<file path="src/rtl/inst_fetch.sv">
// Purpose: program counter and fetch sequencer ahead of the instruction ROM, with Start/Ack run handshake and retired count.
// Latency: ProgCtr and InstCount update one cycle after controls are sampled; branches redirect the very next fetch.
// Backpressure: Stall freezes ProgCtr and InstCount; a halt on the same cycle still retires.
module inst_fetch #(
  parameter int A  = 10,
  parameter int OW = 6,
  parameter int CW = 16
) (
  input  logic          Clk,
  input  logic          Reset_n,
  input  logic          Start,
  input  logic [A-1:0]  StartAddr,
  input  logic          Stall,
  input  logic          Halt,
  input  logic          BranchAbs,
  input  logic          BranchRel,
  input  logic [A-1:0]  Target,
  input  logic [OW-1:0] Offset,
  output logic [A-1:0]  ProgCtr,
  output logic          Running,
  output logic          Ack,
  output logic [CW-1:0] InstCount
);

  typedef enum logic [1:0] {
    S_IDLE   = 2'd0,
    S_ARMED  = 2'd1,
    S_RUN    = 2'd2,
    S_HALTED = 2'd3
  } state_t;

  state_t        r_state;
  logic [A-1:0]  r_pc;
  logic [CW-1:0] r_cnt;
  logic          r_running;
  logic          r_ack;

  logic [A-1:0]  w_off_sext;
  logic [A-1:0]  w_pc_rel;
  logic [A-1:0]  w_pc_inc;
  logic [A-1:0]  w_pc_next;
  logic [CW-1:0] w_cnt_inc;

  // Offset is two's complement; widening keeps the sign so PC + offset wraps modulo 2^A.
  assign w_off_sext = {{(A-OW){Offset[OW-1]}}, Offset};
  assign w_pc_rel   = r_pc + w_off_sext;
  assign w_pc_inc   = r_pc + A'(1);
  // Retired count sticks at all-ones instead of wrapping.
  assign w_cnt_inc  = (&r_cnt) ? r_cnt : r_cnt + CW'(1);

  // Next fetch address for an un-stalled, non-halting RUN cycle: absolute beats relative beats sequential.
  always_comb begin
    w_pc_next = w_pc_inc;
    if (BranchAbs) begin
      w_pc_next = Target;
    end else if (BranchRel) begin
      w_pc_next = w_pc_rel;
    end
  end

  // Run-control FSM; PC, count and handshake outputs are all registered alongside the state.
  always_ff @(posedge Clk or negedge Reset_n) begin
    if (!Reset_n) begin
      r_state   <= S_IDLE;
      r_pc      <= '0;
      r_cnt     <= '0;
      r_running <= 1'b0;
      r_ack     <= 1'b0;
    end else begin
      case (r_state)
        S_IDLE: begin
          if (Start) begin
            r_state <= S_ARMED;
            r_pc    <= StartAddr;
            r_cnt   <= '0;
          end
        end
        S_ARMED: begin
          if (Start) begin
            // Keep following StartAddr until Start drops.
            r_pc <= StartAddr;
          end else begin
            r_state   <= S_RUN;
            r_running <= 1'b1;
          end
        end
        S_RUN: begin
          if (Start) begin
            // Restart wins over every fetch control.
            r_state   <= S_ARMED;
            r_pc      <= StartAddr;
            r_cnt     <= '0;
            r_running <= 1'b0;
          end else if (Halt) begin
            r_state   <= S_HALTED;
            r_cnt     <= w_cnt_inc;
            r_running <= 1'b0;
            r_ack     <= 1'b1;
          end else if (!Stall) begin
            r_pc  <= w_pc_next;
            r_cnt <= w_cnt_inc;
          end
        end
        S_HALTED: begin
          if (Start) begin
            r_state <= S_ARMED;
            r_pc    <= StartAddr;
            r_cnt   <= '0;
            r_ack   <= 1'b0;
          end
        end
        default: begin
          r_state   <= S_IDLE;
          r_running <= 1'b0;
          r_ack     <= 1'b0;
        end
      endcase
    end
  end

  assign ProgCtr   = r_pc;
  assign Running   = r_running;
  assign Ack       = r_ack;
  assign InstCount = r_cnt;

endmodule
</file>
<file path="config.mk">
export PLATFORM = ihp-sg13g2
export DESIGN_NAME = inst_fetch
export DESIGN_NICKNAME = d
export VERILOG_FILES = /design/src/rtl/inst_fetch.sv
export SDC_FILE = /design/constraint.sdc
export NUM_CORES = 1
export LEC_CHECK = 0
export ABC_AREA = 0
export BUFFER_PORTS_ARGS = -buffer_cell sg13g2_buf_4
export CORE_AREA = 24 24 109 112
export DETAILED_ROUTE_END_ITERATION = 10
export DIE_AREA = 0 0 133 136
export GPL_ROUTABILITY_DRIVEN = 0
export GPL_TIMING_DRIVEN = 0
export PLACE_DENSITY = 0.85
export SYNTH_ARGS = -nofsm -noshare
export SYNTH_HDL_FRONTEND = slang
export SYNTH_SLANG_ARGS = --single-unit
</file>
<file path="constraint.sdc">
create_clock -name Clk -period 2.1 [get_ports Clk]
set_input_delay 0.42 -clock Clk [delete_from_list [all_inputs] [get_ports Clk]]
set_output_delay 0.42 -clock Clk [all_outputs]
set_load 0.01 [all_outputs]
</file>
# After elaboration in Yosys (flattened, before gate mapping)
# Cells that the tools add are included.
[op_classes] n_mux=26 reduce_logical=12 n_addsub=3 n_eq_ne=13
[op_table] cell="$mux W16" n=5
[op_table] cell="$mux W10" n=6
[op_table] cell="$pmux W16 S2" n=1
[op_table] cell="$pmux W10 S2" n=1
[op_table] cell="$add A16 B1 Y16 const B" n=1
[op_table] cell="$reduce_and A16 Y1" n=1
[op_table] cell="$reduce_and A3 Y1" n=4
[op_table] cell="$add A10 B1 Y10 const B" n=1
[op_table] cell="$add A10 B10 Y10" n=1
[op_table] cell="$ne A3 B3 Y1 const B" n=3
[op_table] cell="$mux W2" n=4
[op_table] cell="$ne A2 B2 Y1 const B" n=4
[op_table] cell="$mux W1" n=6
[op_table] cell="$pmux W2 S3" n=1
[op_table] cell="$reduce_bool A2 Y1" n=3
[op_table] cell="$eq A2 B2 Y1 const B" n=2
[op_table] cell="$ne A2 B1 Y1 const B" n=2
[op_table] cell="$ne A4 B4 Y1 const B" n=1
[op_table] cell="$pmux W1 S2" n=2
[op_table] cell="$reduce_and A4 Y1" n=1
[op_table] cell="$reduce_or A3 Y1" n=1
[op_table] cell="$eq A2 B1 Y1 const B" n=1
[op_table] cell="$logic_not A2 Y1" n=1
[op_table] cell="$reduce_or A2 Y1" n=1
[totals] word_cells=59 register_bits=30

# Depth between registers and ports, before layout
# Gate-level depths: netlist of the first run.
[logic_depth] word_depth=7 mapped_depth=12 depth_no_buf=9

# Worst setup path after synthesis of the first run
# Ideal clock, no wire load.
[synth_path] path_kind="input to register" start="in BranchRel" end="reg r_pc[9], in the netlist ProgCtr[9]" slack_ps=153 t_arrival_ps=1809 path_stages=10 t_required_ps=1962 cell_sequence="buf_8 > nand2b_1 > a22oi_1 > nor2_1 > a221oi_1 > nor3_1 > nor3_2 > mux2_1 > mux2_1 > a221oi_1"
[synth_via] elab_chain_len=6
[synth_lines] element="from (decl)" line="16" text="input logic BranchRel,"
[synth_lines] element="$mux W10" line="56" text="end else if (BranchRel) begin"
[synth_lines] element="$mux W10" line="54" text="if (BranchAbs) begin"
[synth_lines] element="$mux W10" line="99" text="end else if (!Stall) begin"
[synth_lines] element="$mux W10" line="94" text="end else if (Halt) begin"
[synth_lines] element="$mux W10" line="88" text="if (Start) begin"
[synth_lines] element="$pmux W10 S2" line="70" text="case (r_state)"
[synth_lines] element="to (signal assigned)" line="74" text="r_pc <= StartAddr;"
[synth_lines] element="to (signal assigned)" line="91" text="r_pc <= StartAddr;"
[synth_lines] element="to (signal assigned)" line="100" text="r_pc <= w_pc_next;"
[synth_lines] element="to (decl)" line="33" text="logic [A-1:0] r_pc;"
# No other way between the ends. The select of a mux whose other input is x is not followed.
# A chain may end at the register's enable or synchronous reset.

# Final worst setup path of the first run
[layout_path] start="reg r_cnt[0], in the netlist InstCount[0]" end="reg r_cnt[11], in the netlist InstCount[11]"
[layout_via] elab_chain_len=6 elab_cells_between_ends=7 cone_classes="1 x add/sub; 5 x mux; 1 x reduce/logical"
[layout_lines] element="from (decl)" line="34" text="logic [CW-1:0] r_cnt;"
[layout_lines] element="from (signal assigned)" line="96" text="r_cnt <= w_cnt_inc;"
[layout_lines] element="from (signal assigned)" line="101" text="r_cnt <= w_cnt_inc;"
[layout_lines] element="$add A16 B1 Y16 or $reduce_and A16 Y1 (tied branches)" line="49" text="assign w_cnt_inc = (&r_cnt) ? r_cnt : r_cnt + CW'(1);"
[layout_lines] element="$mux W16 (*)" line="49"
[layout_lines] element="$mux W16" line="99"
[layout_lines] element="$mux W16 (*)" line="94"
[layout_lines] element="$mux W16 (*)" line="88"
[layout_lines] element="$pmux W16 S2 (*)" line="70"
# Every way passes the cells marked *; elsewhere a longest branch is shown, timed or not. The select of a mux whose other input is x is not followed.

==> impl_metrics.toml, run 1 <==
[status]
run_status = "complete, no violations"

[place]
dp_hpwl_um = 6950
placedCellCount = 344
placement.setup.worst_slack_ns = -0.307
port-buffer-count = 60

[synth]
synth.ff_latch_count = 30
synth.most_common_cell = "sg13g2_o21ai_1"
synth_top_flop_cell = "sg13g2_dfrbpq_1"
synthesis.area_sq_um = 3750
synth_top_area_share_pct = 39.2
ys_top_cells_by_count = "sg13g2_o21ai_1 (51), sg13g2_dfrbpq_1 (30), sg13g2_nand2_1 (30)"
synth.lib_cells_used.distinct = 30
synth_nets = 301
most_area_consuming_cells_after_synthesis = "sg13g2_dfrbpq_1 (39%), sg13g2_o21ai_1 (12%), sg13g2_nand2_1 (5.8%), sg13g2_nor2_1 (5.0%), sg13g2_a21oi_1 (4.8%)"
synth.yosys.seq_area_share_pct = 39.2
yosysWarningCount = 1
post_synth_inst_count = 268
synthesis.area_per_instance_sq_um = 14.0
synth_largest_area_cell = "sg13g2_dfrbpq_1"

[timing]
final_setup_vio_count = 0
final_hold_violating_endpoints = 0
clock.fmax_ghz = 0.503
finalMaxSlewViolations = 0
fanout_violations = 0
final.hold.worst_slack_ns = 0.309
fin_setup_tns_ns = 0
finalCritPeriodShare_pct = 94.7
slew_headroom_pct = 88.5
post_route_worst_setup_slack_ns = 0.111
worst_pin_slew_ns = 0.288
grt_setup_unrepaired = "yes"
finalClockSkew_ns = 0.00691
final.min_clock_period_ns = 1.99

[floorplan]
die_h_um = 136
dieWidth_um = 133
start_util_pct = 53.1
floorplan.core_area_sq_um = 7070
number_of_standard_cell_rows_in_the_floorplan = 22
die_area_sq_um = 18100
top_level_ports = 61
nWellTaps = 0

[clock_tree]
clock_path_buffers = 2
cts.reportedPaths.clkPinSlew_ns = 0.04
cts_hold_buf = 0
cts_tree = "built"
cts_root_buffer = "sg13g2_buf_4"
clock_sink_count = 30
cts_inserted_buffers = 9
clk_latency_ns = 0.21
cts_htree_levels = 3

[power_and_ir_drop]
powerDensity_nw_per_um2 = 281
power_leakage_uw = 0.166
ir_drop_mv = 2.63

[setup_path]
crit_path_start = "InstCount[0]"
critPathRequiredTime_ns = 2.19
crit_path_start_kind = "register"
r2r_start = "InstCount[0]"
critical_path_arrival_ns = 2.08
worst-r2r-cell-count = 13
crit_fanout = 8
timing.critical_path.to_type = "register"
r2r-end = "InstCount[11]"
r2r_setup_slack_ns = 0.11
timing_worst_setup_path_type = "reg2reg"

[global_routing]
grt_max_degree = 9
gr-total-overflow = 0
grt_antenna_before_repair = 0
grt_pass1_vias = 2143
grt_first_pass_wirelength_um = 14100
gr-usage-all-layers_pct = 6.95

[routing]
antenna_violating_nets_post_route = 0
detail_route.vias_per_cell = 6.08
detailroute.via_count = 2226
avg_wl_per_cell_um = 24.9
route.final.wire_length_um = 9120
drt_first_iter_violations = 158
drt_drc_violations_left = 0
firstDrtPassIters = 4

[layout]
antenna-diode-count = 0
final_cell_count_no_fill = 366
final_net_count = 399
post_route_cells_drive_above_1_share_pct = 23.8
flow.area_growth_from_synthesis_pct = 32.5
post-route-util_pct = 70.4

[hold_path]
holdPathStages = 2
timing.hold.worst.class = "reg2reg"
holdCritStartpoint = "Ack"
hold_path_end = "Ack"

[job]
maxCapViolations = 0
## layer usage
| metal | global-route usage [%] | wire, um | vias up |
|---|---|---|---|
| Metal5 | 0 | 15 | - |
| Metal4 | 0 | 433 | 2 |
| Metal3 | 9.32 | 3570 | 83 |
| Metal2 | 19.9 | 5100 | 993 |
| Metal1 | - | - | 1148 |
## state kept, by name (all words and copies together), names as in the netlist
name	count
Ack	1
InstCount	16
ProgCtr	10
Running	1
r_state	2
## how the worst max path moves through the flow
stage                               end  slack (ns)  cells after the start
after floorplan              ProgCtr[9]        0.15                     10
after global placement       ProgCtr[7]       -0.12                     11
after detailed placement     ProgCtr[7]       -0.31                     12
after CTS                 InstCount[11]        0.02                     13
after global routing      InstCount[11]       -0.02                     13
final                     InstCount[11]        0.11                     13
## stage by stage
step	cell area [sq um]	total power, uW
global placement	4620	1080
floorplan	3750	972
finish	4970	1400
detailed placement	4740	1090
global route	4970	1460
CTS	4910	1390
## cell usage in the layout (no fill, tap or decap), types with 3 or more instances in the layout
cell type,count
sg13g2_nor3_1,5
sg13g2_nand2b_1,12
sg13g2_nand2_1,30
sg13g2_nor2b_1,4
sg13g2_o21ai_1,51
sg13g2_a22oi_1,4
sg13g2_mux2_1,8
sg13g2_or2_1,5
sg13g2_nor2_1,26
sg13g2_and2_1,10
sg13g2_a221oi_1,6
sg13g2_nand3_1,9
sg13g2_buf_2,3
sg13g2_buf_4,71
sg13g2_buf_1,31
sg13g2_inv_1,15
sg13g2_dfrbpq_2,4
sg13g2_a21oi_1,20
sg13g2_dfrbpq_1,26
sg13g2_xnor2_1,8
sg13g2_buf_8,4
## final cells by class
type	count	area (sq um)
fillers	346	2090
multi-input cells	212	2040
flip-flops and latches	30	1480
repair buffers	87	1070
plain buffers	13	174
clock buffers	9	131
inverters	13	70.8
clock inverters	2	10.9
## kinds of logic after synthesis
family | Yosys count | synth area share (%)
AO/OA/AOI/OAI | 82 | 21.0
XOR/XNOR | 9 | 3.48
buffers and inverters | 26 | 6.53
flip-flops | 30 | 39.2
multiplexers | 8 | 3.87
AND/OR/NAND/NOR | 113 | 26.0
## critical path: stages (launching register included)
cell,delay [ns]
sg13g2_dfrbpq_2,0.23
sg13g2_and4_1,0.18
sg13g2_buf_8,0.09
sg13g2_and4_2,0.21
sg13g2_and4_2,0.21
sg13g2_and3_2,0.17
sg13g2_nand3_1,0.13
sg13g2_o21ai_1,0.13
sg13g2_buf_4,0.13
sg13g2_nor2_2,0.06
sg13g2_buf_8,0.10
sg13g2_buf_2,0.11
sg13g2_nand2_1,0.07
sg13g2_o21ai_1,0.06
## power breakdown
part | internal (uW) | switching, uW
clock network | 159 | 141
logic | 141 | 124
registers | 804 | 28.0
## repair_timing
item                                    CTS  global route
pin swaps                                 1             4
setup buffers                             3             8
endpoints found under the setup margin   12            13
gates resized for setup                   3             3
Note: power is estimated with default switching activity, not from simulation.
==> run 2: changes to the inputs <==
--- a/config.mk
+++ b/config.mk
@@ -7,12 +7,12 @@
 export LEC_CHECK = 0
 export ABC_AREA = 0
 export BUFFER_PORTS_ARGS = -buffer_cell sg13g2_buf_4
-export CORE_AREA = 24 24 109 112
+export CORE_AREA = 24 24 108 111
 export DETAILED_ROUTE_END_ITERATION = 10
-export DIE_AREA = 0 0 133 136
+export DIE_AREA = 0 0 132 135
 export GPL_ROUTABILITY_DRIVEN = 0
 export GPL_TIMING_DRIVEN = 0
-export PLACE_DENSITY = 0.85
+export PLACE_DENSITY = 0.86
 export SYNTH_ARGS = -nofsm -noshare
 export SYNTH_HDL_FRONTEND = slang
 export SYNTH_SLANG_ARGS = --single-unit
==> constraint.sdc (replaced) <==
create_clock -name Clk -period 2.5 [get_ports Clk]
set_input_delay 0.25 -clock Clk [delete_from_list [all_inputs] [get_ports Clk]]
set_output_delay 0.25 -clock Clk [all_outputs]
set_load 0.01 [all_outputs]
==> impl_metrics.toml, run 2 (same netlist as run 1, synthesis figures left out) <==
[routing]
drt_drc_violations_left = 0
detailroute.wirelength.metal4_um = 229
firstDrtPassIters = 4
antenna_violating_nets_post_route = 0
detailroute.via_count = 2144
route.final.wire_length_um = 8780
drt_first_iter_violations = 192
detail_route.vias_per_cell = 6.04
avg_wl_per_cell_um = 24.7
routed_length_on_metal2_um = 5040
route.metal3.wl_um = 3510

[timing]
final_setup_vio_count = 0
grt_setup_unrepaired = "no"
final.hold.worst_slack_ns = 0.212
worst_pin_slew_ns = 0.399
finalMaxSlewViolations = 0
fanout_violations = 0
final_hold_violating_endpoints = 0
finalClockSkew_ns = 0.00436
slew_headroom_pct = 84.1
fin_setup_tns_ns = 0
clock.fmax_ghz = 0.452
final.min_clock_period_ns = 2.21
finalCritPeriodShare_pct = 88.6

[setup_path]
critical_path.slowest_cell = "sg13g2_dfrbpq_1"
cp_slowest_stage_delay_ns = 0.27
timing.critical_path.to_type = "register"
cp.buffers_inverters = 4
crit_path_start = "InstCount[0]"
timing_worst_setup_path_type = "reg2reg"
critPathRequiredTime_ns = 2.60
crit_family = "simple AND/OR/NAND/NOR gates"
critical_path_arrival_ns = 2.31
crit_path_start_kind = "register"
r2r_start = "InstCount[0]"
crit_fanout = 8
timing.critical_path.cells = "and4_1 > buf_8 > and4_2 > and4_2 > and3_2 > nand3_1 > o21ai_1 > buf_4 > nor2_2 > buf_8 > buf_1 > mux2_1"

[power_and_ir_drop]
power_leakage_uw = 0.170
ir_drop_mv = 3.12
p_total_uw = 1160
powerDensity_nw_per_um2 = 237

[clock_tree]
cts_root_buffer = "sg13g2_buf_4"
cts_hold_buf = 0
cts_inserted_buffers = 9
cts.reportedPaths.clkPinSlew_ns = 0.04
clk_latency_ns = 0.22
cts_tree = "built"
cts-resized-gates = 0
cts.repair_timing.setup_buffer_count = 0
cts_htree_levels = 3
clock_sink_count = 30
clock_path_buffers = 2

[floorplan]
floorplan.core_area_sq_um = 6990
die_h_um = 135
dieWidth_um = 132
number_of_standard_cell_rows_in_the_floorplan = 22
die_area_sq_um = 17800
top_level_ports = 61
start_util_pct = 53.7
nWellTaps = 0

[job]
maxCapViolations = 0

[layout]
mostFrequentLayoutCells = "sg13g2_buf_4 (71), sg13g2_o21ai_1 (51), sg13g2_dfrbpq_1 (30), sg13g2_nand2_1 (30), sg13g2_nor2_1 (26)"
flow.area_growth_from_synthesis_pct = 30.1
final_net_count = 388
antenna-diode-count = 0
largest_register_ffs = 16
final_common_cell = "sg13g2_buf_4"
post-route-util_pct = 69.9
post_route_cells_drive_above_1_share_pct = 22.5

[hold_path]
timing.hold.worst.class = "in2reg"
holdCritStartpoint = "StartAddr[7]"

[global_routing]
gr-total-overflow = 0
gr-usage-all-layers_pct = 7.02
grt_pass1_vias = 2158
grt_antenna_before_repair = 0
grt_most_used_layer = "Metal2"
grt_max_degree = 9
groute.layer.metal3.usage_pct = 9.40
grt_util_metal2_pct = 19.8
grt_first_pass_wirelength_um = 14000
gr-usage-metal4_pct = 0.344

[place]
dp_hpwl_um = 7240
port-buffer-count = 60

[status]
run_status = "complete, no violations"
[run 2: cell count changes in the layout (fill, tap and decap cells not counted), sizes merged]
cell	before	now
buf	109	98
[run 2: routing by layer]
| metal | up-vias | share of wire (%) |
|---|---|---|
| Metal5 | - | 0 |
| Metal3 | 41 | 40 |
| Metal1 | 1124 | - |
| Metal4 | 0 | 2.6 |
| Metal2 | 979 | 57 |
[run 2: final timing paths]
check	to	slack, ns	depth (start not counted)
worst max-delay path	InstCount[0]	0.29	12
worst min-delay path	ProgCtr[7]	0.21	3
worst max register to register	InstCount[0]	0.29	12
worst min register to register	Ack	0.30	2
max in group asynchronous	ProgCtr[4]	1.62	4
min in group asynchronous	InstCount[8]	0.33	2
[run 2: power breakdown]
group,internal (uW),switching (uW)
Clock,134,113
Combinational,113,100
Sequential,675,24.8
[run 2: layout make-up]
type	instances	area, sq um
buffer	13	174
clock buffer	9	131
clock inverter	2	10.9
fill	336	2100
inverter	13	70.8
multi-input combinational	212	2040
sequential	30	1470
timing repair buffer	76	987
[run 2: tightest hold or removal path, cell delays in order]
cell	delay (ns)
sg13g2_buf_4	0.06
sg13g2_inv_1	0.03
sg13g2_a221oi_1	0.06
[run 2: per-stage QoR]
step                instances  setup WS [ns]  instance area [sq um]
floorplan                 268          0.686                   3750
global placement          328          0.452                   4620
finish                    355          0.286                   4880
CTS                       355          0.305                   4880
detailed placement        344          0.206                   4740
global route              355          0.149                   4880
==> run 3: changes to the inputs <==
--- a/config.mk
+++ b/config.mk
@@ -12,6 +12,7 @@
 export DIE_AREA = 0 0 132 135
 export GPL_ROUTABILITY_DRIVEN = 0
 export GPL_TIMING_DRIVEN = 0
+export MAX_ROUTING_LAYER = Metal4
 export PLACE_DENSITY = 0.86
 export SYNTH_ARGS = -nofsm -noshare
 export SYNTH_HDL_FRONTEND = slang
==> impl_metrics.toml, run 3 (same netlist as run 1, synthesis figures left out) <==
[setup_path]
timing_worst_setup_path_type = "reg2reg"
r2r-end = "InstCount[0]"
cp-endpoint = "InstCount[0]"
worst-r2r-cell-count = 12
timing.critical_path.to_type = "register"
crit_fanout = 8
crit_path_start_kind = "register"
crit_path_start = "InstCount[0]"
r2r_setup_slack_ns = 0.28
r2r_start = "InstCount[0]"
critical_path_arrival_ns = 2.32
critPathRequiredTime_ns = 2.60

[timing]
slew_headroom_pct = 84.3
grt_setup_unrepaired = "no"
worst_pin_slew_ns = 0.394
final.min_clock_period_ns = 2.22
finalCritPeriodShare_pct = 88.6
clock.fmax_ghz = 0.451
fanout_violations = 0
finalMaxSlewViolations = 0
fin_setup_tns_ns = 0
finalClockSkew_ns = 0.00413
final_setup_vio_count = 0
final_hold_violating_endpoints = 0

[routing]
route.final.wire_length_um = 8770
route.metal3.wl_um = 3500
routed_length_on_metal2_um = 4980
antenna_violating_nets_post_route = 0
avg_wl_per_cell_um = 24.7
detailroute.via_count = 2146
detailroute.wirelength.metal4_um = 293
drt_drc_violations_left = 0
detail_route.vias_per_cell = 6.05
firstDrtPassIters = 4
drt_first_iter_violations = 179

[clock_tree]
cts_hold_buf = 0
clock_path_buffers = 2
cts.reportedPaths.clkPinSlew_ns = 0.04
cts_htree_levels = 3
cts-resized-gates = 0
clk_latency_ns = 0.22
cts_tree = "built"
cts_root_buffer = "sg13g2_buf_4"
clock_sink_count = 30
cts_inserted_buffers = 9
cts.repair_timing.setup_buffer_count = 0

[layout]
largest_register_ffs = 16
flow.area_growth_from_synthesis_pct = 30.1
n_fill_cell = 336
antenna-diode-count = 0
final_design_area_no_fill_sq_um = 4880
mostFrequentLayoutCells = "sg13g2_buf_4 (71), sg13g2_o21ai_1 (51), sg13g2_dfrbpq_1 (30), sg13g2_nand2_1 (30), sg13g2_nor2_1 (26)"
post_route_cells_drive_above_1_share_pct = 22.5
post-route-util_pct = 69.9
final_net_count = 388
final_common_cell = "sg13g2_buf_4"

[power_and_ir_drop]
ir_drop_mv = 3.13
power_report.internal_total_uw = 921
powerDensity_nw_per_um2 = 238
seq_power_share_pct = 60.3
p_total_uw = 1160
power.clock.fraction_pct = 21.3
switchingPower_uw = 238
power_leakage_uw = 0.170
power.switching_fraction_pct = 20.6
combinational_power_share_pct = 18.4

[floorplan]
top_level_ports = 61
nWellTaps = 0
die_area_sq_um = 17800
start_util_pct = 53.7
die_h_um = 135
floorplan.core_area_sq_um = 6990
number_of_standard_cell_rows_in_the_floorplan = 22
dieWidth_um = 132

[place]
detailed_place.area_sq_um = 4740
dp_hpwl_um = 7240
port-buffer-count = 60

[global_routing]
grt_max_degree = 9
gr-usage-all-layers_pct = 9.82
grt_antenna_before_repair = 0
grt_first_pass_wirelength_um = 14000
grt_pass1_vias = 2170
gr-total-overflow = 0

[hold_path]
timing.hold.worst.class = "in2reg"
holdPathStages = 3

[status]
run_status = "complete, no violations"

[job]
maxCapViolations = 0
## run 3: cell counts in the layout (fill, tap and decap cells not counted)
No cell type changed its count.
## run 3: layout make-up
type / instances / area [sq um] / area share [%]
clock inverters: 2 / 10.9 / 0.223
inverters: 13 / 70.8 / 1.45
plain buffers: 13 / 174 / 3.57
clock buffers: 9 / 131 / 2.68
repair buffers: 76 / 987 / 20.2
flip-flops and latches: 30 / 1470 / 30.1
multi-input cells: 212 / 2040 / 41.7
## run 3: per-stage QoR
step | instances | setup WS [ns] | hold WS [ns]
finish | 355 | 0.285 | 0.211
global route | 355 | 0.149 | 0.206
CTS | 355 | 0.305 | 0.201
detailed placement | 344 | 0.206 | 0.301
global placement | 328 | 0.452 | 0.291
floorplan | 268 | 0.686 | 0.297
## run 3: how the worst min path moves through the flow
stage                        from            end  slack (ns)
finish               StartAddr[7]     ProgCtr[7]        0.21
global route         StartAddr[7]     ProgCtr[7]        0.21
CTS                  StartAddr[7]     ProgCtr[7]        0.20
detailed placement            Ack            Ack        0.30
global placement    InstCount[14]  InstCount[14]        0.29
floorplan                     Ack            Ack        0.30
## run 3: critical path, stage by stage (launching register included)
cell             delay [ns]
sg13g2_dfrbpq_1        0.27
sg13g2_and4_1          0.21
sg13g2_buf_8           0.09
sg13g2_and4_2          0.22
sg13g2_and4_2          0.23
sg13g2_and3_2          0.18
sg13g2_nand3_1         0.14
sg13g2_o21ai_1         0.13
sg13g2_buf_4           0.15
sg13g2_nor2_2          0.08
sg13g2_buf_8           0.10
sg13g2_buf_1           0.14
sg13g2_mux2_1          0.15
## run 3: layer usage
metal / track usage, % / vias up / part of all wire, %
Metal5: - / - / 0
Metal4: 0.344 / 0 / 3.3
Metal3: 9.38 / 51 / 40
Metal2: 19.9 / 971 / 57
Metal1: - / 1124 / -
## run 3: power by group through the flow
stage                     Sequential, uW  Combinational [uW]  Clock [uW]
after floorplan                      704                 112           0
final                                699                 213         247
after global routing                 703                 236         271
after global placement               704                 202           0
after detailed placement             705                 213           0
after CTS                            699                 213         252
